$ cat src/rtl/de_selector_pkg.sv
// Shared constants and types for the 1-to-4 de-selector.
package de_selector_pkg;

   // Select is {iS1,iS0}, so two bits address four lanes.
   localparam int SEL_W   = 2;
   localparam int N_LANES = 4;

   // Idle level of a single bit. Replicate it to any lane width.
   localparam logic IDLE_BIT = 1'b1;

   typedef logic [SEL_W-1:0] sel_t;

   // Pack the two select pins into one lane index.
   function automatic sel_t packSel(input logic s1, input logic s0);
      return {s1, s0};
   endfunction

endpackage

$ cat src/rtl/de_selector_lane.sv
// One output lane: a register that loads iC when this lane is selected
// and loads the idle level otherwise.
import de_selector_pkg::*;

module de_selector_lane #(
   parameter int                DATA_W   = 1,
   parameter logic [DATA_W-1:0] IDLE_VAL = {DATA_W{IDLE_BIT}},
   parameter sel_t              LANE_IDX = '0
) (
   input  logic              iClk,
   input  logic              iRst,
   input  logic [DATA_W-1:0] iC,
   input  logic [SEL_W-1:0]  iSel,
   output logic [DATA_W-1:0] oZ
);

   // The lane register. Reset is asynchronous and forces idle.
   // Any select that does not match this lane index, X included,
   // falls to idle, so only one lane can carry data.
   always_ff @(posedge iClk or posedge iRst) begin
      if (iRst)
         oZ <= IDLE_VAL;
      else if (iSel == LANE_IDX)
         oZ <= iC;
      else
         oZ <= IDLE_VAL;
   end

endmodule

$ cat src/rtl/de_selector_1to4.sv
// 1-to-4 de-selector with registered outputs. iC is routed to the lane
// picked by {iS1,iS0}. The other lanes sit at IDLE_VAL. Latency is one cycle.
import de_selector_pkg::*;

module de_selector_1to4 #(
   parameter int                DATA_W   = 1,
   parameter logic [DATA_W-1:0] IDLE_VAL = {DATA_W{IDLE_BIT}}
) (
   input  logic              iClk,
   input  logic              iRst,
   input  logic [DATA_W-1:0] iC,
   input  logic              iS1,
   input  logic              iS0,
   output logic [DATA_W-1:0] oZ0,
   output logic [DATA_W-1:0] oZ1,
   output logic [DATA_W-1:0] oZ2,
   output logic [DATA_W-1:0] oZ3
);

   sel_t                          sel;
   logic [N_LANES-1:0][DATA_W-1:0] zLanes;

   assign sel = packSel(iS1, iS0);

   // Build one lane register per output. Every lane sees the same
   // sample of iC and sel, so a select change moves the data in a
   // single edge.
   for (genvar k = 0; k < N_LANES; k++) begin : gLane
      de_selector_lane #(
         .DATA_W   (DATA_W),
         .IDLE_VAL (IDLE_VAL),
         .LANE_IDX (sel_t'(k))
      ) uLane (
         .iClk (iClk),
         .iRst (iRst),
         .iC   (iC),
         .iSel (sel),
         .oZ   (zLanes[k])
      );
   end

   assign oZ0 = zLanes[0];
   assign oZ1 = zLanes[1];
   assign oZ2 = zLanes[2];
   assign oZ3 = zLanes[3];

endmodule

$ cat config.mk
export PLATFORM = asap7
export DESIGN_NAME = de_selector_1to4
export DESIGN_NICKNAME = d
export VERILOG_FILES = /design/src/rtl/de_selector_pkg.sv /design/src/rtl/de_selector_lane.sv /design/src/rtl/de_selector_1to4.sv
export SDC_FILE = /design/constraint.sdc
export NUM_CORES = 1
export LEC_CHECK = 0
export BUFFER_PORTS_ARGS = -buffer_cell BUFx2_ASAP7_75t_R
export CAP_MARGIN = 40
export CELL_PAD_IN_SITES_DETAIL_PLACEMENT = 1
export CELL_PAD_IN_SITES_GLOBAL_PLACEMENT = 1
export CORE_AREA = 2 2 6.1 6.3
export CORNER = TC
export CTS_CLUSTER_DIAMETER = 10
export DETAILED_ROUTE_END_ITERATION = 10
export DIE_AREA = 0 0 8.1 8.3
export GPL_TIMING_DRIVEN = 0
export PLACE_DENSITY_LB_ADDON = 0.1
export SYNTH_ARGS = -nofsm -noshare
export SYNTH_HDL_FRONTEND = slang
export SYNTH_HIERARCHICAL = 1
export SYNTH_MINIMUM_KEEP_SIZE = 0
export SYNTH_SLANG_ARGS = --single-unit
export TNS_END_PERCENT = 30
$ cat constraint.sdc
# times in ps, capacitances in fF
create_clock -name iClk -period 80 [get_ports iClk]
set_input_delay 12 -clock iClk [delete_from_list [all_inputs] [get_ports iClk]]
set_output_delay 12 -clock iClk [all_outputs]
set_load 0.5 [all_outputs]
==> results of run 1 <==
[path summary, 6_finish.rpt]
path,to,depth (start not counted)
max,oZ3,2
min in group asynchronous,gLane[2].uLane/oZ$_DFF_PP1_,4
min,gLane[0].uLane/oZ$_DFF_PP1_,2
max in group asynchronous,gLane[3].uLane/oZ$_DFF_PP1_,4
[cells by family after synthesis]
kind of cell	after synthesis
and+or+nand+nor	4
DFF	4
buffers and inverters	12
other	4
[final cells by class]
cell class                 instances  share of cell area [%]
clock buffer                       3                   4.918
sequential                         4                   34.10
inverter                          12                   11.80
tap                               30                   19.67
multi-input combinational          4                   7.869
tie                                4                   3.934
timing repair buffer              10                   17.70
[through the flow]
stage	hold slack (ps)	TNS (ps)	setup WS, ps	total power (uW)
global route	10.12	-206.2	-52.22	138.5
detailed placement	16.87	-47.21	-12.10	71.65
global placement	16.87	-44.69	-11.64	71.31
floorplan	-7.053	0	7.680	62.59
CTS	10.50	-193.7	-48.84	133.6
finish	10.82	-187.5	-47.06	131.9
[power groups by stage]
stage	Clock [uW]	Combinational [uW]	Sequential, uW
global placement	0	15.6	55.7
CTS	60.2	18.5	55.0
global route	63.9	19.6	55.0
floorplan	0	6.90	55.7
finish	58.9	18.0	54.9
detailed placement	0	15.9	55.7
[layer usage]
| layer | global-route usage [%] | vias to the layer above | part of all wire [%] |
|---|---|---|---|
| M4 | 1.140 | 2 | 18 |
| M1 | - | 82 | - |
| M3 | 1.578 | 9 | 38 |
| M5 | 1.742 | 0 | 6.0 |
| M7 | 0 | - | 0 |
| M6 | 0 | 0 | 0 |
| M2 | 1.660 | 93 | 32 |
[repair_timing]
| item | 4_1_cts | 5_1_grt |
|---|---|---|
| setup endpoints to repair | 4 | 4 |
| gates resized for setup | 4 | 0 |
| gates cloned | 0 | 0 |
| hold buffers | 2 | 0 |
| pin swaps | 0 | 0 |
| endpoints found under the hold margin | 4 | 0 |
| setup buffers | 0 | 0 |
[cells in the final DEF (no fill, tap or decap)]
cell / Yosys / routed
INVx1: 12 / 12
OR3x1: 4 / 4
BUFx3: 0 / 4
DFFASRHQNx1: 4 / 4
TIEHIx1: 4 / 4
BUFx2: 0 / 9
==> out/metrics.cfg, run 1 <==
[critical_path]
crit_path_cell_trace = INVx1 > BUFx3
end_kind = output port
crit_arrival_ps = 115
max_stage_delay_ps = 53
crit_start = gLane[3].uLane/oZ$_DFF_PP1_
crit_type = flip-flop to output port
cp.required_ps = 68
crit_fanout = 1
crit_buf_inv = 2
crit_slowest_cell = DFFASRHQNx1
crit_family = flip-flops
cp-start-kind = flip-flop

[finish]
final_core_util_pct = 27.48
multi_input_area_sq_um = 0.3499
num-fill-cells = 102
largest_reg_flops = 4
drive_gt1_share_pct = 35.14
diodes = 0
top_regs = gLane.uLane/oZ (4)
regMostFlops = gLane.uLane/oZ
final-seq-area_sq_um = 1.516
stdcell_count = 67
fin_nets = 44
area_growth_pct = 73.30
final_area_sq_um = 4.447

[clocking]
htreeDepth = 1
cts.sinks = 4
path_clk_slew_ps = 9
cts_root_buf = BUFx2
cts_tree = built
numCtsBuffers = 3
cts_buffer_depth = 2

[synth]
synth_cell_type_count = 4
avgSynthCellArea_sq_um = 0.1069
ys_seq_area_share_pct = 59.09
synth_comb_area_leader = buffers and inverters
synth-xor-area-share_pct = 0
synth_nets = 29
yosysWarningCount = 36
synthTopCellsByArea = DFFASRHQNx1, INVx1, OR3x1, TIEHIx1
synth_compound_area_share_pct = 0
yosysTopAreaCell = DFFASRHQNx1
post-synth-top-area-fraction_pct = 59.09
synth_fa_ha_area_share_pct = 0
synthFlopType = DFFASRHQNx1
synth_area_sq_um = 2.566
synth_most_common_cell = INVx1
synth-async-reset-ratio_pct = 100.0
synthSimpleGateAreaFrac_pct = 13.64
synth_cells = 24
synth_commonest_cells = INVx1, DFFASRHQNx1, OR3x1, TIEHIx1
synth-seq-cells = 4

[drt]
m2_length_um = 16
routed_wl_um = 50
drt-vias-per-instance = 2.776
wl_per_cell_um = 0.7463
ant_nets = 0
drt_iter0_markers = 2
firstDrtPassIters = 2
drc = 0
num_vias = 186
m3_length_um = 19
dr_wl_m4_um = 9

[floorplanning]
io-pin-count = 9
die_height_um = 8.300
core_area_sq_um = 16.18
start_util_pct = 15.86
dieArea_sq_um = 67.23
die_w_um = 8.100
num_rows = 15

[placement]
gp_congestion = 0.4747
io_buffers = 8
placed_cell_area_sq_um = 4.024
dp_cells = 62
hpwl_um = 47.10

[grt]
grt_overflow_total = 0
grt_pass1_wl_um = 86
grt_usage_pct = 1.180
grt_pass1_vias = 202
grt_max_degree = 5

[sta]
worst_pin_slew_ps = 20.20
maxSlewHeadroom_pct = 93.69
hold_violations = 0
fmax_ghz = 7.870
rsz0062_at_grt = true
fin_crit_sh_pct = 158.8
fin_ws_ps = -47.06
slew_viol_final = 0
finalSetupViolations = 4
period_minus_slack_ps = 127.1

[power]
pwr-share-seq_pct = 41.7
p_switching_uw = 30.62
internal_power_uw = 101.3
combPwrFrac_pct = 13.7
power_frac_clock_pct = 44.7
p_leak_uw = 0.002717
vdd_drop_max_mv = 3.199
swShare_pct = 23.22
power_density_mw_per_mm2 = 29660

[run_status]
violations = negative setup slack
status = finished with violations

[min_path]
worstHoldPathType = input port to flip-flop
min_from = iS0

[run]
maxCapViolations = 0

(Power assumes the default switching activity.)
==> inputs of run 2 (changes only) <==
--- a/config.mk
+++ b/config.mk
@@ -5,6 +5,7 @@
 export SDC_FILE = /design/constraint.sdc
 export NUM_CORES = 1
 export LEC_CHECK = 0
+export ABC_AREA = 1
 export BUFFER_PORTS_ARGS = -buffer_cell BUFx2_ASAP7_75t_R
 export CAP_MARGIN = 40
 export CELL_PAD_IN_SITES_DETAIL_PLACEMENT = 1
==> out/metrics.cfg, run 2 <==
[finish]
drive_gt1_share_pct = 57.50  ; +22 points
area_growth_pct = 53.08
diodes = 0  ; unchanged
num-fill-cells = 104  ; +2.0%
fin_nets = 47  ; +6.8%
stdcell_count = 70  ; +4.5%
multi_input_area_sq_um = 1.166  ; +230%
regMostFlops = gLane.uLane/oZ
largest_reg_flops = 4  ; unchanged
final_cell_mix = BUFx2, INVx1, INVx2
final-seq-area_sq_um = 1.516  ; unchanged
top_regs = gLane.uLane/oZ (4)

[sta]
finalSetupViolations = 4  ; unchanged
slew_viol_final = 0  ; unchanged
maxSlewHeadroom_pct = 86.86  ; -6.8 points
rsz0062_at_grt = true
worst_pin_slew_ps = 42.06  ; +21.86 ps
fin_tns_setup_ps = -187.5  ; -0.01300 ps
hold_violations = 0  ; unchanged
fmax_ghz = 7.866  ; about the same
fin_ws_ps = -47.14  ; -0.07980 ps
fin_crit_sh_pct = 158.9  ; about the same
period_minus_slack_ps = 127.1  ; +0.07980 ps

[drt]
firstDrtPassIters = 1  ; -1
routed_wl_um = 50  ; unchanged
drc = 0  ; unchanged
m3_length_um = 16  ; -16%
drt-vias-per-instance = 2.800  ; +0.86%
dr_wl_m4_um = 6  ; -33%
ant_nets = 0  ; unchanged
num_vias = 196  ; +5.4%
m2_length_um = 21  ; +31%
wl_per_cell_um = 0.7143  ; -4.3%
drt_iter0_markers = 0  ; -2

[run_status]
status = finished with violations
violations = negative setup slack

[placement]
hpwl_um = 51  ; +8.3%
dp_cells = 65  ; +4.8%
io_buffers = 8  ; unchanged
gp_congestion = 0.4672  ; -1.6%

[floorplanning]
die_height_um = 8.300  ; unchanged
io-pin-count = 9  ; unchanged
core_area_sq_um = 16.18  ; unchanged
die_w_um = 8.100  ; unchanged
start_util_pct = 21.89  ; +6.0 points
num_rows = 15  ; unchanged
dieArea_sq_um = 67.23  ; unchanged

[critical_path]
crit_path_cell_trace = INVx1 > BUFx3
crit_type = flip-flop to output port
crit_fanout = 1  ; unchanged
max_stage_delay_ps = 53  ; about the same
cp-start-kind = flip-flop
end_kind = output port
cp.required_ps = 68  ; about the same
crit_arrival_ps = 115  ; about the same
crit_slowest_cell = DFFASRHQNx1

[synth]
ys_seq_area_share_pct = 42.80  ; -16 points
synth_most_common_cell = INVx1
post-synth-top-area-fraction_pct = 42.80  ; -16 points
synth-async-reset-ratio_pct = 100.0  ; unchanged
synth-seq-cells = 4  ; unchanged
synth_area_sq_um = 3.543  ; +38%
synth_nets = 32  ; +10%
synth_cell_type_count = 7  ; +3
synthFlopType = DFFASRHQNx1
yosysWarningCount = 36  ; unchanged
yosysTopAreaCell = DFFASRHQNx1
synthTopCellsByArea = DFFASRHQNx1, NAND3x2, INVx1, INVx2, TIEHIx1
synth_cells = 27  ; +13%
synth_commonest_cells = INVx1, INVx2, DFFASRHQNx1, TIEHIx1, NAND3x2
avgSynthCellArea_sq_um = 0.1312  ; +23%

[run]
maxCapViolations = 0  ; unchanged

[min_path]
worstHoldPathType = input port to flip-flop

[clocking]
numCtsBuffers = 3  ; unchanged
htreeDepth = 1  ; unchanged
postCtsSetupBuffers = 0  ; unchanged
cts_root_buf = BUFx2
cts_buffer_depth = 2  ; unchanged
cts.sinks = 4  ; unchanged
cts_tree = built
path_clk_slew_ps = 9  ; about the same

[grt]
grt_max_degree = 5  ; unchanged
grt_pass1_wl_um = 101  ; +17%
grt_pass1_vias = 240  ; +19%
grt_usage_pct = 1.285  ; +0.10 points
grt_overflow_total = 0  ; unchanged

[power]
p_leak_uw = 0.003384  ; +25%
power_density_mw_per_mm2 = 26330  ; -11%
p_total_uw = 142.8  ; +8.3%
vdd_drop_max_mv = 3.323  ; +3.9%

[run 2: metal layers]
layer | global-route usage (%) | vias to the layer above | share of wire (%)
M7 | 0 | - | 0
M6 | 0 | 0 | 0
M5 | 1.680 | 0 | 10
M4 | 0.7199 | 5 | 12
M3 | 1.764 | 14 | 32
M2 | 2.388 | 92 | 42
M1 | - | 85 | -
[run 2: area by class of cell]
| class | count | share of cell area (%) |
|---|---|---|
| tie cells | 4 | 3.226 |
| well taps | 30 | 16.13 |
| clock buffers | 3 | 4.032 |
| inverters | 14 | 12.63 |
| repair buffers | 10 | 14.52 |
| multi-input cells | 5 | 21.51 |
| flip-flops and latches | 4 | 27.96 |
[run 2: report_power, final]
| part | switching (uW) | internal [uW] | total [uW] |
|---|---|---|---|
| Sequential | 0.606 | 54.3 | 54.9 |
| Combinational | 17.3 | 11.1 | 28.4 |
| Clock | 21.8 | 37.6 | 59.5 |
[run 2: cells by family after synthesis]
logic type	Yosys count	synth area share, %
flip-flops	4	42.80
AND/OR/NAND/NOR	5	32.92
buffers and inverters	14	19.34
other	4	4.938
[run 2: critical path, delay by kind of cell, from the launching register on]
family,cells,cell delay [ps]
buffers and inverters,2,28
DFF,1,53
[run 2: path summary, 6_finish.rpt]
| path | depth (start not counted) | startpoint | slack [ps] | endpoint |
|---|---|---|---|---|
| max | 2 | gLane[3].uLane/oZ$_DFF_PP1_ | -47 | oZ3 |
| min | 2 | iS1 | 3 | gLane[3].uLane/oZ$_DFF_PP1_ |
| min in group asynchronous | 4 | iRst | 14 | gLane[3].uLane/oZ$_DFF_PP1_ |
| max in group asynchronous | 4 | iRst | 42 | gLane[1].uLane/oZ$_DFF_PP1_ |
[run 2: timing repair]
item,CTS,global route
setup endpoints to repair,4,4
hold buffers,2,0
hold endpoints to repair,4,0
gates resized for setup,4,0
[run 2: through the flow]
stage	setup WS [ps]	area [sq um]	utilization (%)	hold WS, ps
finish	-47.14	5.424	33.51	3.186
global route	-51.94	5.424	33.51	3.162
CTS	-48.39	5.424	33.51	3.179
detailed placement	-21.11	5.001	30.90	17.28
global placement	-20.50	5.001	30.90	16.73
floorplan	7.680	3.543	-	-7.053
==> inputs of run 3 (changes only) <==
--- a/config.mk
+++ b/config.mk
@@ -17,6 +17,8 @@
 export DIE_AREA = 0 0 8.1 8.3
 export GPL_TIMING_DRIVEN = 0
 export PLACE_DENSITY_LB_ADDON = 0.1
+export SKIP_CTS_REPAIR_TIMING = 1
+export SKIP_LAST_GASP = 1
 export SYNTH_ARGS = -nofsm -noshare
 export SYNTH_HDL_FRONTEND = slang
 export SYNTH_HIERARCHICAL = 1
==> out/metrics.cfg, run 3 (synthesized netlist as in run 2, its figures left out) <==
[clocking]
numCtsBuffers = 3  ; unchanged
path_clk_slew_ps = 9  ; about the same
cts.sinks = 4  ; unchanged
htreeDepth = 1  ; unchanged
cts_root_buf = BUFx2
cts_tree = built
cts_buffer_depth = 2  ; unchanged

[critical_path]
cp.required_ps = 68  ; about the same
crit_type = flip-flop to output port
cp-start-kind = flip-flop
end_kind = output port
crit_fanout = 1  ; unchanged
crit_arrival_ps = 116  ; about the same

[drt]
wl_per_cell_um = 0.7143  ; unchanged
dr_wl_m4_um = 6  ; unchanged
drt_iter0_markers = 0  ; unchanged
drt-vias-per-instance = 2.800  ; unchanged
m3_length_um = 17  ; +6.3%
routed_wl_um = 50  ; unchanged
num_vias = 196  ; unchanged
firstDrtPassIters = 1  ; unchanged
m2_length_um = 22  ; +4.8%
ant_nets = 0  ; unchanged
drc = 0  ; unchanged

[sta]
fin_crit_sh_pct = 159.4  ; +0.45 points
finalSetupViolations = 4  ; unchanged
fmax_ghz = 7.843  ; -0.28%
fin_ws_ps = -47.50  ; -0.3595 ps
worst_pin_slew_ps = 42.06  ; +0.00003052 ps
rsz0062_at_grt = true
slew_viol_final = 0  ; unchanged
hold_violations = 0  ; unchanged
maxSlewHeadroom_pct = 86.86  ; unchanged
period_minus_slack_ps = 127.5  ; +0.3595 ps

[finish]
diodes = 0  ; unchanged
drive_gt1_share_pct = 57.50  ; unchanged
area_growth_pct = 52.26
top_regs = gLane.uLane/oZ (4)
regMostFlops = gLane.uLane/oZ
final_core_util_pct = 33.33  ; -0.18 points
fin_nets = 47  ; unchanged
layout_commonest_cell = BUFx2
largest_reg_flops = 4  ; unchanged
final_cell_mix = BUFx2, INVx1, INVx2

[floorplanning]
die_w_um = 8.100  ; unchanged
die_height_um = 8.300  ; unchanged
core_area_sq_um = 16.18  ; unchanged
dieArea_sq_um = 67.23  ; unchanged
start_util_pct = 21.89  ; unchanged
io-pin-count = 9  ; unchanged
num_rows = 15  ; unchanged

[run_status]
violations = negative setup slack
status = finished with violations

[power]
p_total_uw = 142.4  ; -0.31%
vdd_drop_max_mv = 3.325  ; about the same
p_leak_uw = 0.003275  ; -3.2%
power_density_mw_per_mm2 = 26390  ; +0.22%

[placement]
gp_congestion = 0.4672  ; unchanged
hpwl_um = 51  ; unchanged
io_buffers = 8  ; unchanged

[min_path]
worstHoldPathType = input port to flip-flop
hold_depth = 2  ; unchanged

[grt]
grt_max_degree = 5  ; unchanged
grt_pass1_vias = 219  ; -8.8%
grt_overflow_total = 0  ; unchanged
grt_usage_pct = 1.243  ; -0.042 points
grt_pass1_wl_um = 96  ; -5.0%

[run]
maxCapViolations = 0  ; unchanged

-- run 3: stage by stage --
| step | hold WS, ps | setup TNS [ps] | setup slack, ps | instance area, sq um | instances |
|---|---|---|---|---|---|
| global placement | 16.73 | -111.9 | -20.50 | 5.001 | 65 |
| floorplan | -7.053 | 0 | 7.680 | 3.543 | 27 |
| global route | 3.198 | -206.9 | -51.94 | 5.395 | 70 |
| CTS | -19.84 | -196.0 | -49.18 | 5.220 | 68 |
| finish | 3.192 | -188.9 | -47.50 | 5.395 | 70 |
| detailed placement | 17.28 | -117.6 | -21.11 | 5.001 | 65 |
-- run 3: critical path, cell delays in order (launching register included) --
cell and delay [ps]:
DFFASRHQNx1 53, INVx1 11, BUFx2 18
-- run 3: cell type report --
type                    count  area, sq um
fillers                   108        10.79
flip-flops and latches      4        1.516
multi-input cells           5        1.166
well taps                  30       0.8748
repair buffers             10       0.7582
inverters                  14       0.6853
clock buffers               3       0.2187
tie cells                   4       0.1750
-- run 3: path summary, 6_finish.rpt --
check / from / to / slack, ps
max: gLane[0].uLane/oZ$_DFF_PP1_ / oZ0 / -47
min: iS1 / gLane[3].uLane/oZ$_DFF_PP1_ / 3
max in group asynchronous: iRst / gLane[1].uLane/oZ$_DFF_PP1_ / 42
min in group asynchronous: iRst / gLane[3].uLane/oZ$_DFF_PP1_ / 14
-- run 3: power breakdown --
part | switching (uW) | internal (uW)
sequential | 0.606 | 54.3
combinational | 17.3 | 10.7
clock | 21.8 | 37.6
-- run 3: per-layer routing --
metal	up-vias	global-route usage [%]	part of all wire, %
M7	-	0	0
M6	0	0	0
M5	0	1.680	10
M4	5	0.5999	12
M3	14	1.625	34
M2	92	2.440	44
M1	85	-	-
